$ cat config.mk
export PLATFORM = asap7
export DESIGN_NAME = interrupt_controller
export DESIGN_NICKNAME = d
export VERILOG_FILES = /design/src/rtl/interrupt_controller.sv
export SDC_FILE = /design/constraint.sdc
export NUM_CORES = 1
export LEC_CHECK = 0
export ABC_AREA = 1
export BUFFER_PORTS_ARGS = -buffer_cell BUFx2_ASAP7_75t_R
export CORE_MARGIN = 1
export CORE_UTILIZATION = 48
export CORNER = TC
export CTS_CLUSTER_DIAMETER = 50
export DETAILED_ROUTE_END_ITERATION = 8
export PLACE_DENSITY = 0.78
export SLEW_MARGIN = 5
export SYNTH_ARGS = -nofsm -noshare
export SYNTH_HDL_FRONTEND = slang
export SYNTH_SLANG_ARGS = --single-unit
$ cat constraint.sdc
# times in ps, capacitances in fF
create_clock -name i_clk -period 230 [get_ports i_clk]
set_clock_uncertainty 5 [all_clocks]
set_input_delay 34.5 -clock i_clk [delete_from_list [all_inputs] [get_ports i_clk]]
set_output_delay 34.5 -clock i_clk [all_outputs]
set_load 1 [all_outputs]
$ cat src/rtl/interrupt_controller.sv
// rtl/interrupt_controller.sv - edge-latched IRQ/NMI prioritiser and request handshake to the control unit
module interrupt_controller #(
   parameter int                  NUM_SRC    = 4,
   parameter logic [31:0]         VEC_BASE   = 32'h0000_0100,
   parameter logic [31:0]         VEC_STRIDE = 32'd8,
   parameter logic [31:0]         NMI_VEC    = 32'h0000_0080,
   parameter logic [NUM_SRC-1:0]  MASK_RST   = '0
) (
   input  logic               i_clk,
   input  logic               i_rst_n,
   input  logic [NUM_SRC-1:0] i_irq_in,
   input  logic               i_nmi_in,
   input  logic               i_mask_wr,
   input  logic [NUM_SRC-1:0] i_mask_data,
   output logic               o_int_req,
   input  logic               i_int_ack,
   output logic               o_nmi_req,
   input  logic               i_nmi_ack,
   input  logic               i_eoi,
   output logic [31:0]        o_vector,
   output logic [2:0]         o_active_id,
   output logic               o_in_service,
   output logic [NUM_SRC-1:0] o_pending
);

   typedef enum logic [2:0] {
      S_IDLE,
      S_REQ_INT,
      S_INT_SVC,
      S_REQ_NMI,
      S_NMI_SVC
   } state_t;

   state_t               r_state, w_state_nx;
   logic [NUM_SRC-1:0]   r_pending, r_mask, r_irq_prev;
   logic                 r_nmi_pend, r_nmi_prev;
   logic [2:0]           r_active_id, r_saved_id;
   logic                 r_nested;
   logic [31:0]          r_vector;
   logic                 r_int_req, r_nmi_req, r_in_service;

   logic [NUM_SRC-1:0]   w_irq_edge, w_masked, w_pend_clr;
   logic                 w_nmi_edge, w_nmi_clr;
   logic [2:0]           w_win_id, w_id_nx, w_saved_nx;
   logic                 w_nested_nx;
   logic [31:0]          w_vector_nx;

   function automatic logic [31:0] f_vec(input logic [2:0] id);
      return VEC_BASE + {29'd0, id} * VEC_STRIDE;
   endfunction

   assign w_irq_edge = i_irq_in & ~r_irq_prev;
   assign w_nmi_edge = i_nmi_in & ~r_nmi_prev;
   assign w_masked   = r_pending & r_mask;

   always_comb begin
      w_win_id = '0;
      for (int i = NUM_SRC - 1; i >= 0; i--) begin
         if (w_masked[i]) w_win_id = 3'(i);
      end
   end

   always_comb begin
      w_state_nx  = r_state;
      w_id_nx     = r_active_id;
      w_saved_nx  = r_saved_id;
      w_nested_nx = r_nested;
      w_vector_nx = r_vector;
      w_pend_clr  = '0;
      w_nmi_clr   = 1'b0;
      case (r_state)
         S_IDLE: begin
            if (r_nmi_pend) begin
               w_state_nx  = S_REQ_NMI;
               w_id_nx     = '0;
               w_vector_nx = NMI_VEC;
            end else if (|w_masked) begin
               w_state_nx  = S_REQ_INT;
               w_id_nx     = w_win_id;
               w_vector_nx = f_vec(w_win_id);
            end
         end
         S_REQ_INT: begin
            if (i_int_ack) begin
               w_pend_clr = NUM_SRC'(1) << r_active_id;
               w_state_nx = S_INT_SVC;
            end else if (r_nmi_pend) begin
               // withdrawn request stays pending and is re-arbitrated after the NMI
               w_state_nx  = S_REQ_NMI;
               w_id_nx     = '0;
               w_vector_nx = NMI_VEC;
            end
         end
         S_INT_SVC: begin
            if (i_eoi) begin
               w_state_nx = S_IDLE;
            end else if (r_nmi_pend) begin
               w_state_nx  = S_REQ_NMI;
               w_nested_nx = 1'b1;
               w_saved_nx  = r_active_id;
               w_id_nx     = '0;
               w_vector_nx = NMI_VEC;
            end
         end
         S_REQ_NMI: begin
            if (i_nmi_ack) begin
               w_nmi_clr  = 1'b1;
               w_state_nx = S_NMI_SVC;
            end
         end
         S_NMI_SVC: begin
            if (i_eoi) begin
               if (r_nested) begin
                  w_state_nx  = S_INT_SVC;
                  w_nested_nx = 1'b0;
                  w_id_nx     = r_saved_id;
                  w_vector_nx = f_vec(r_saved_id);
               end else begin
                  w_state_nx = S_IDLE;
               end
            end
         end
         default: w_state_nx = S_IDLE;
      endcase
   end

   always_ff @(posedge i_clk or negedge i_rst_n) begin
      if (!i_rst_n) begin
         r_state      <= S_IDLE;
         r_pending    <= '0;
         r_mask       <= MASK_RST;
         r_irq_prev   <= '0;
         r_nmi_pend   <= 1'b0;
         r_nmi_prev   <= 1'b0;
         r_active_id  <= '0;
         r_saved_id   <= '0;
         r_nested     <= 1'b0;
         r_vector     <= '0;
         r_int_req    <= 1'b0;
         r_nmi_req    <= 1'b0;
         r_in_service <= 1'b0;
      end else begin
         r_state      <= w_state_nx;
         r_irq_prev   <= i_irq_in;
         r_nmi_prev   <= i_nmi_in;
         // a new edge wins over a clear of the same bit
         r_pending    <= (r_pending & ~w_pend_clr) | w_irq_edge;
         r_nmi_pend   <= (r_nmi_pend & ~w_nmi_clr) | w_nmi_edge;
         if (i_mask_wr) r_mask <= i_mask_data;
         r_active_id  <= w_id_nx;
         r_saved_id   <= w_saved_nx;
         r_nested     <= w_nested_nx;
         r_vector     <= w_vector_nx;
         r_int_req    <= (w_state_nx == S_REQ_INT);
         r_nmi_req    <= (w_state_nx == S_REQ_NMI);
         r_in_service <= (w_state_nx == S_INT_SVC) || (w_state_nx == S_NMI_SVC);
      end
   end

   assign o_int_req    = r_int_req;
   assign o_nmi_req    = r_nmi_req;
   assign o_in_service = r_in_service;
   assign o_vector     = r_vector;
   assign o_active_id  = r_active_id;
   assign o_pending    = r_pending;

endmodule

==> results of run 1 <==
## metrics by stage
step | total power, mW | instances | worst slack (ps) | setup TNS (ps)
finish | 0.7986 | 342 | -19.46 | -177.3
global route | 0.8293 | 342 | -27.09 | -296.5
CTS | 0.7794 | 339 | -17.54 | -162.1
detailed placement | 0.6463 | 312 | -35.57 | -411.6
global placement | 0.6432 | 312 | -28.31 | -357.3
floorplan | 0.5421 | 241 | -23.79 | -140.6
## final cells by class
class / count / area, um^2 / area share
flip-flops and latches: 29 / 10.99 / 0.3271
tie cells: 56 / 2.449 / 0.07289
clock buffers: 7 / 0.6124 / 0.01822
inverters: 29 / 1.400 / 0.04165
clock inverters: 1 / 0.07290 / 0.002169
well taps: 52 / 1.516 / 0.04512
repair buffers: 74 / 6.240 / 0.1857
multi-input cells: 94 / 10.32 / 0.3072
## logic make-up (layout without fill, tap and decap cells)
| kind of cell | Yosys count | in the layout | synth area share |
|---|---|---|---|
| other cells | 2 | 56 | 0.003501 |
| buf+inv | 62 | 111 | 0.1552 |
| flops | 29 | 29 | 0.4399 |
| compound gates | 36 | 36 | 0.1534 |
| simple gates | 58 | 58 | 0.2480 |
## cell usage in the layout, fill, tap and decap left out, types with 5 or more instances in the layout
cell and instances:
BUFx2 50, TIEHIx1 29, INVx1 21, BUFx3 23, BUFx6f 7, INVx2 7, OR4x1 5, AND2x2 7
NAND2x2 8, NOR2x1 16, NAND2x1 6, AO21x1 14, DFFASRHQNx1 29, TIELOx1 27, NOR2x2 5, AOI21x1 6
OAI21x1 14
## layer usage
layer | up-vias | share of wire | global-route usage
M7 | - | 0 | 0
M4 | 36 | 0.12 | 0.02806
M2 | 887 | 0.35 | 0.1435
M5 | 0 | 0.061 | 0.03626
M3 | 118 | 0.47 | 0.1284
M1 | 703 | - | -
M6 | 0 | 0 | 0
## worst max-delay path by stage
| stage | to | slack, ps | from | cells after the start |
|---|---|---|---|---|
| 6_report | o_nmi_req | -19 | r_state[2] | 8 |
| 5_1_grt | o_vector[5] | -27 | r_state[0] | 8 |
| 4_1_cts | o_active_id[1] | -18 | r_state[0] | 9 |
| 3_5_place_dp | o_active_id[1] | -36 | r_state[0] | 8 |
| 3_3_place_gp | o_active_id[1] | -28 | r_state[0] | 8 |
| 2_1_floorplan | o_vector[5] | -24 | r_state[0] | 7 |
## Yosys cell counts, types with 4 or more instances
cell / instances / share of area
OAI21x1: 14 / 0.065
NOR2x1: 18 / 0.063
AOI21x1: 6 / 0.028
NAND2x1: 9 / 0.032
NAND2x2: 5 / 0.029
BUFx2: 31 / 0.090
AO21x1: 14 / 0.049
INVx2: 4 / 0.0093
INVx1: 25 / 0.044
AND2x2: 7 / 0.025
OR4x1: 5 / 0.020
DFFASRHQNx1: 29 / 0.44
## where the power goes
group	internal (mW)	switching (mW)
clock network	0.0424	0.0508
registers	0.178	0.0214
logic	0.223	0.282
total	0.444	0.355
## registers in the layout, summed over array words and instances (netlist names)
signal / count
r_mask: 4
r_state: 3
r_nmi_prev: 1
r_irq_prev: 4
o_in_service: 1
r_nmi_pend: 1
o_int_req: 1
r_saved_id: 3
o_pending: 4
o_active_id: 2
o_vector: 3
r_nested: 1
o_nmi_req: 1
## what timing repair did
action / CTS / global route
setup buffers: 4 / 4
resized for setup: 10 / 2
hold endpoints to repair: 39 / 0
setup endpoints to repair: 17 / 22
hold buffers: 15 / 0
pin swaps: 20 / 12
==> flow_metrics.tcl, run 1 <==
set metrics [dict create \
    status "complete, but fails checks" \
    failed_checks "setup timing" \
    rsz0062_at_grt "yes" \
    critPathTopFamily "simple AND/OR/NAND/NOR gates" \
    die_area_um2 84.92 \
    max_freq_ghz 4.009 \
    place.gp.congestion 0.4988 \
    num_antenna_cells 0 \
    cts_tree "done" \
    reg2reg_slack_ps -19 \
    final_layout_size_suffix_gt1_frac 0.3862 \
    drc 0 \
    leakage_nw 23.91 \
    fin_crit_ps 249.5 \
    numPortBuffers 29 \
    timing.final.crit_share 1.085 \
    clock_latency_ps 50 \
    wl_m2_um 157 \
    ant_nets 0 \
    yosysUniqueCellTypes 24 \
    hp-class "in -> reg" \
    r2r_start "r_state[2]" \
    row_count 26 \
    worstHoldStart "i_mask_wr" \
    grt_max_degree 30 \
    worstMarginPinSlew_ps 123.7 \
    synth_area_um2 24.99 \
    final_util 0.6666 \
    grt_overflow_total 0 \
    worst_r2r_path_depth 8 \
    holdPathEnd "r_mask[3]" \
    die_y_um 9.215 \
    wl_m4_um 51 \
    ioPinCount 57 \
    drtIter0Drc 30 \
    start_util 0.4957 \
    postSynthAreaPerCell_um2 0.1336 \
    finalHoldViolCount 0 \
    slowest_stage "DFFASRHQNx1" \
    synthArstFlopShare 1.000 \
    grt_pass1_wl_um 731 \
    yosysWarnings 1 \
    viasPerCell 5.099 \
    clock-sinks 29 \
    setup_viol_count_final 14 \
    dr.pass1.iters 3 \
    clk_path_buf_depth 2 \
    dr_wl_m3_um 206 \
    syn_inst 187 \
    slowest_delay_ps 64 \
    coreArea_um2 50.42 \
    required_ps 258 \
    die_w_um 9.215 \
    placed_area_um2 30.62 \
    wirelength_um 443 \
    r2r_end "o_nmi_req" \
    dp_hpwl_um 344.2 \
    grt_pass1_vias 1732 \
    synth_seq_cells 29 \
    holdWs_ps 8.823 \
    path_cells "BUFx6f, BUFx6f, NOR2x2, BUFx6f, AND3x1, NOR3x1, INVx2, AND2x2" \
    cp_max_fo 5 \
    min_path_cells 2 \
    layout_setup_ws_ps -19.46 \
    relSlewSlack 0.6133 \
    layout.nets 304 \
    peakVddDrop_mv 5.375 \
    finish.instance_area_um2 33.61 \
    syn2layout_area_growth_pct 34.48 \
    cts-root-buf "BUFx2" \
    cp_num_buf_inv 4 \
    grt_use_total 0.06818 \
    dr_total_vias 1744 \
    wl_per_cell_um 1.295 \
    worst_ep_arrival_time_ps 278 \
    cp-start-kind "flop" \
    crit_path_end_kind "flop" \
    drv_cap 0 \
    crit_top_cell "BUFx6f" \
    powerDensity_nw_per_um2 23760 \
    final-max-slew-violation-count 0 \
    clkTransAtPathRegs_ps 28 \
    cts-htree-levels 2 \
    critical_path_class "reg -> reg" \
    num-fill-cells 286 \
    seq_area_frac_synth 0.4399 \
    synth_ff_type "DFFASRHQNx1" \
    numCtsBuffers 5 \
]
Note: power is estimated with default switching activity, not from simulation.
==> run 2: changes to the inputs <==
--- a/constraint.sdc
+++ b/constraint.sdc
@@ -3,4 +3,4 @@
 set_clock_uncertainty 5 [all_clocks]
 set_input_delay 34.5 -clock i_clk [delete_from_list [all_inputs] [get_ports i_clk]]
 set_output_delay 34.5 -clock i_clk [all_outputs]
-set_load 1 [all_outputs]
+set_load 2 [all_outputs]
==> run 2 against run 1 <==
Net effect:
- the flow still finishes with violations (setup timing)
- clock power barely moved
- via count is 0.75% higher
- critical path depth is the same
- sequential share of layout area stayed put
- largest power group unchanged
- critical path type unchanged
==> flow_metrics.tcl, run 2 (synthesis results as in run 1) <==
set metrics [dict create \
    cts_tree "done" \
    die_y_um 9.215 \
    layout.nets 304 \
    numPortBuffers 29 \
    viasPerCell 5.137 \
    grt_overflow_total 0 \
    wl_per_cell_um 1.304 \
    setup_viol_count_final 14 \
    numCtsBuffers 5 \
    leakage_nw 23.91 \
    syn2layout_area_growth_pct 34.48 \
    clock-sinks 29 \
    layout_common_cells "BUFx2, DFFASRHQNx1, TIEHIx1" \
    dp_slack_ps -35.57 \
    grt_max_degree 30 \
    num_antenna_cells 0 \
    critical_path_class "reg -> reg" \
    clk_path_buf_depth 2 \
    die_area_um2 84.92 \
    grt_pass1_vias 1732 \
    status "complete, but fails checks" \
    drtIter0Drc 29 \
    cp_max_fo 5 \
    worst_ep_arrival_time_ps 277 \
    grt_pass1_wl_um 731 \
    startpoint "r_state[2]" \
    worstHoldStart "i_mask_wr" \
    cp-start-kind "flop" \
    timing.final.crit_share 1.084 \
    dp_hpwl_um 344.2 \
    final-max-slew-violation-count 0 \
    peakVddDrop_mv 5.403 \
    worstMarginPinSlew_ps 124.0 \
    dr_total_vias 1757 \
    coreArea_um2 50.42 \
    crit_path_end_kind "flop" \
    layout_setup_ws_ps -19.28 \
    fin_crit_ps 249.3 \
    num-fill-cells 286 \
    dp.cells 312 \
    relSlewSlack 0.6124 \
    row_count 26 \
    cts-root-buf "BUFx2" \
    grt_use_total 0.06818 \
    clkTransAtPathRegs_ps 28 \
    stdcell_count 342 \
    max_freq_ghz 4.012 \
    drc 0 \
    hp-class "in -> reg" \
    r2r_start "r_state[2]" \
    failed_checks "setup timing" \
    ant_nets 0 \
    ioPinCount 57 \
    drv_cap 0 \
    place.gp.congestion 0.4988 \
    final_util 0.6666 \
    final_layout_size_suffix_gt1_frac 0.3862 \
    die_w_um 9.215 \
    reg2reg_slack_ps -19 \
    rsz0062_at_grt "yes" \
    placed_area_um2 30.62 \
    finalHoldViolCount 0 \
    powerDensity_nw_per_um2 24160 \
    dr.pass1.iters 2 \
    required_ps 258 \
    cts-htree-levels 2 \
    finish.instance_area_um2 33.61 \
    mostFrequentLayoutCell "BUFx2" \
    start_util 0.4957 \
    clock_latency_ps 50 \
    wirelength_um 446 \
    power_uw 812.0 \
]
[run 2: cell counts in the layout (fill, tap and decap cells not counted)]
No cell type changed its count.
[run 2: final timing paths]
kind,cells past startpoint,end
worst max-delay path,8,o_nmi_req
worst min-delay path,2,r_mask[1]
worst max register to register,8,o_nmi_req
worst min register to register,1,r_nmi_pend
max in group asynchronous,2,o_vector[5]
min in group asynchronous,2,r_irq_prev[1]
[run 2: timing repair]
item                                    4_1_cts  5_1_grt
endpoints found under the hold margin        39        0
pin swaps                                    20       12
setup buffers                                 4        4
hold buffers                                 15        0
gates resized for setup                      11        1
endpoints found under the setup margin       19       20
[run 2: worst max-delay path, cell delays in order (launching register included)]
cell	delay (ps)
DFFASRHQNx1	63
BUFx6f	26
BUFx6f	21
NOR2x2	15
BUFx6f	19
AND3x1	26
NOR3x1	22
INVx2	13
AND2x2	20
[run 2: through the flow]
step | hold slack [ps] | TNS [ps]
detailed placement | 35.88 | -411.6
floorplan | 8.337 | -141.3
global route | 6.061 | -296.5
CTS | 8.022 | -161.9
global placement | 35.68 | -357.3
finish | 8.828 | -181.4
[run 2: final cells by class]
cell class / instances / area [um^2] / area share
clock inverter: 1 / 0.07290 / 0.002169
multi-input combinational: 94 / 10.32 / 0.3072
sequential: 29 / 10.99 / 0.3271
clock buffer: 7 / 0.6124 / 0.01822
tie: 56 / 2.449 / 0.07289
inverter: 29 / 1.400 / 0.04165
tap: 52 / 1.516 / 0.04512
timing repair buffer: 74 / 6.240 / 0.1857
[run 2: power breakdown]
part | leakage [nW] | internal (mW) | switching (mW) | total [mW]
clock network | 0.725 | 0.0424 | 0.0508 | 0.0933
logic | 18.2 | 0.223 | 0.295 | 0.519
registers | 4.97 | 0.178 | 0.0214 | 0.200
[run 2: layer usage]
metal	vias to the layer above	wire length, um	global-route usage
M2	899	162	0.1435
M4	36	48	0.02806
M3	119	209	0.1284
M7	-	0	0
M6	0	0	0
M1	703	-	-
M5	0	27	0.03626
==> run 3: changes to the inputs <==
--- a/config.mk
+++ b/config.mk
@@ -7,12 +7,12 @@
 export LEC_CHECK = 0
 export ABC_AREA = 1
 export BUFFER_PORTS_ARGS = -buffer_cell BUFx2_ASAP7_75t_R
-export CORE_MARGIN = 1
-export CORE_UTILIZATION = 48
+export CORE_ASPECT_RATIO = 1.2
+export CORE_UTILIZATION = 53
 export CORNER = TC
 export CTS_CLUSTER_DIAMETER = 50
 export DETAILED_ROUTE_END_ITERATION = 8
-export PLACE_DENSITY = 0.78
+export PLACE_DENSITY = 0.82
 export SLEW_MARGIN = 5
 export SYNTH_ARGS = -nofsm -noshare
 export SYNTH_HDL_FRONTEND = slang
==> constraint.sdc (replaced) <==
# times in ps, capacitances in fF
create_clock -name i_clk -period 240 [get_ports i_clk]
set_clock_uncertainty 5 [all_clocks]
set_input_delay 36 -clock i_clk [delete_from_list [all_inputs] [get_ports i_clk]]
set_output_delay 36 -clock i_clk [all_outputs]
set_load 2 [all_outputs]
==> run 3 against run 2 <==
Net effect:
- the flow still finishes with violations (setup timing)
- combinational power decreased by 16%
- cell area decreased by 4.1%
- first-iteration DRC count decreased by 31%
- total power decreased by 12%
- critical path depth unchanged
- maximum frequency decreased by 6.1%
- critical path type unchanged
==> flow_metrics.tcl, run 3 (synthesis results as in run 1) <==
set metrics [dict create \
    status "complete, but fails checks" \
    failed_checks "setup timing" \
    clock_latency_ps 48 \
    final-max-slew-violation-count 0 \
    final_util 0.7118 \
    hp-class "in -> reg" \
    num-fill-cells 246 \
    mostFrequentLayoutCell "BUFx2" \
    grt_overflow_total 0 \
    ioPinCount 57 \
    worstHoldStart "i_mask_wr" \
    stdcell_count 334 \
    start_util 0.5520 \
    p_int_uw 382.7 \
    powerDensity_nw_per_um2 22110 \
    grt_max_degree 30 \
    dp.cells 310 \
    cts-root-buf "BUFx2" \
    coreArea_um2 45.27 \
    seqCellArea_um2 10.99 \
    startpoint "r_state[0]" \
    cp-start-kind "flop" \
    finalHoldViolCount 0 \
    leakage_nw 21.62 \
    drc 0 \
    setup_viol_count_final 16 \
    dr.pass1.iters 2 \
    clkTransAtPathRegs_ps 26 \
    syn2layout_area_growth_pct 28.94 \
    worstMarginPinSlew_ps 123.2 \
    switching_share 0.4627 \
    clk_path_buf_depth 2 \
    slowest_delay_ps 85 \
    timing.final.crit_share 1.106 \
    rsz0062_at_grt "yes" \
    critical_path_class "reg -> reg" \
    dr_total_vias 1747 \
    num_antenna_cells 0 \
    die_area_um2 78.73 \
    place.gp.congestion 0.5038 \
    relSlewSlack 0.6151 \
    grt_pass1_vias 1723 \
    layout_setup_ws_ps -25.36 \
    cp_max_fo 4 \
    numCtsBuffers 5 \
    grt_use_total 0.07528 \
    clock-sinks 29 \
    peakVddDrop_mv 4.185 \
    viasPerCell 5.231 \
    max_freq_ghz 3.768 \
    clkPwrFrac 0.118 \
    r2r_start "r_state[0]" \
    dp_hpwl_um 357.6 \
    numPortBuffers 29 \
    drv_cap 0 \
    fin_crit_ps 265.4 \
    wirelength_um 442 \
    layout.nets 295 \
    path_cells "INVx2, NAND2x1, NOR2x1, BUFx3, NAND2x1, AND2x2, NAND3x2, AND2x2" \
    layout_common_cells "BUFx2, DFFASRHQNx1, TIEHIx1" \
    cts_tree "done" \
    worst_ep_arrival_time_ps 296 \
    crit_path_end_kind "flop" \
    multi_input_area_um2 10.09 \
    wl_per_cell_um 1.323 \
    die_y_um 9.522 \
    drtIter0Drc 20 \
    dp_slack_ps -24.91 \
    cts-htree-levels 2 \
    final_layout_size_suffix_gt1_frac 0.3393 \
    ant_nets 0 \
    seqPwrFrac 0.273 \
    row_count 27 \
    slowest_stage "DFFASRHQNx1" \
    required_ps 270 \
    grt_pass1_wl_um 730 \
    die_w_um 8.268 \
    power_frac_comb 0.609 \
    setup_tns_ps -255.9 \
    power_uw 712.4 \
    p_sw_uw 329.6 \
]
run 3: cell types whose count changed in the layout (fill, tap and decap cells not counted), sizes merged:
cell  delta
INV      -1
BUF      -9
run 3: per-stage QoR:
stage	hold slack, ps	instance area [um^2]
final	13.20	32.22
after global routing	10.95	32.22
after CTS	12.06	32.08
after detailed placement	37.61	30.27
after global placement	37.40	30.27
after floorplan	9.837	27.35
run 3: final cells by class:
class,instances,area share
flip-flops and latches,29,0.3412
tie cells,56,0.07602
repair buffers,65,0.1602
clock buffers,7,0.01900
multi-input cells,94,0.3131
well taps,54,0.04887
inverters,29,0.04163
run 3: worst paths after layout:
kind                                 end  slack (ps)  depth (start not counted)
setup reg to reg               o_int_req         -25                          8
hold reg to reg               r_nmi_pend          53                          1
max in group asynchronous     r_state[0]         186                          2
min in group asynchronous  r_saved_id[1]          15                          2
setup / recovery               o_int_req         -25                          8
hold / removal                 r_mask[1]          13                          2
run 3: critical path, delay by kind of cell, from the launching register on:
family / cells / cell delay (ps)
buffers and inverters: 2 / 49
flip-flops: 1 / 85
AND/OR/NAND/NOR: 6 / 112
run 3: what timing repair did:
item,CTS,global route
endpoints found under the hold margin,15,0
pin swaps,4,2
setup endpoints to repair,16,18
gates resized for setup,1,1
cloned,0,0
setup buffers,1,1
hold buffers,15,0
run 3: power by group through the flow:
stage | combinational (mW) | clock [mW] | sequential (mW)
2_1_floorplan | 0.332 | 0 | 0.198
6_report | 0.434 | 0.0840 | 0.194
4_1_cts | 0.431 | 0.0851 | 0.194
3_3_place_gp | 0.417 | 0 | 0.198
5_1_grt | 0.457 | 0.0884 | 0.197
3_5_place_dp | 0.422 | 0 | 0.198
run 3: per-layer routing:
| layer | global-route usage | wire length [um] | part of all wire | vias to the layer above |
|---|---|---|---|---|
| M1 | - | - | - | 684 |
| M2 | 0.1320 | 133 | 0.30 | 923 |
| M3 | 0.1637 | 236 | 0.53 | 98 |
| M4 | 0.03562 | 41 | 0.093 | 42 |
| M5 | 0.03587 | 30 | 0.068 | 0 |
| M6 | 0 | 0 | 0 | 0 |
| M7 | 0 | 0 | 0 | - |
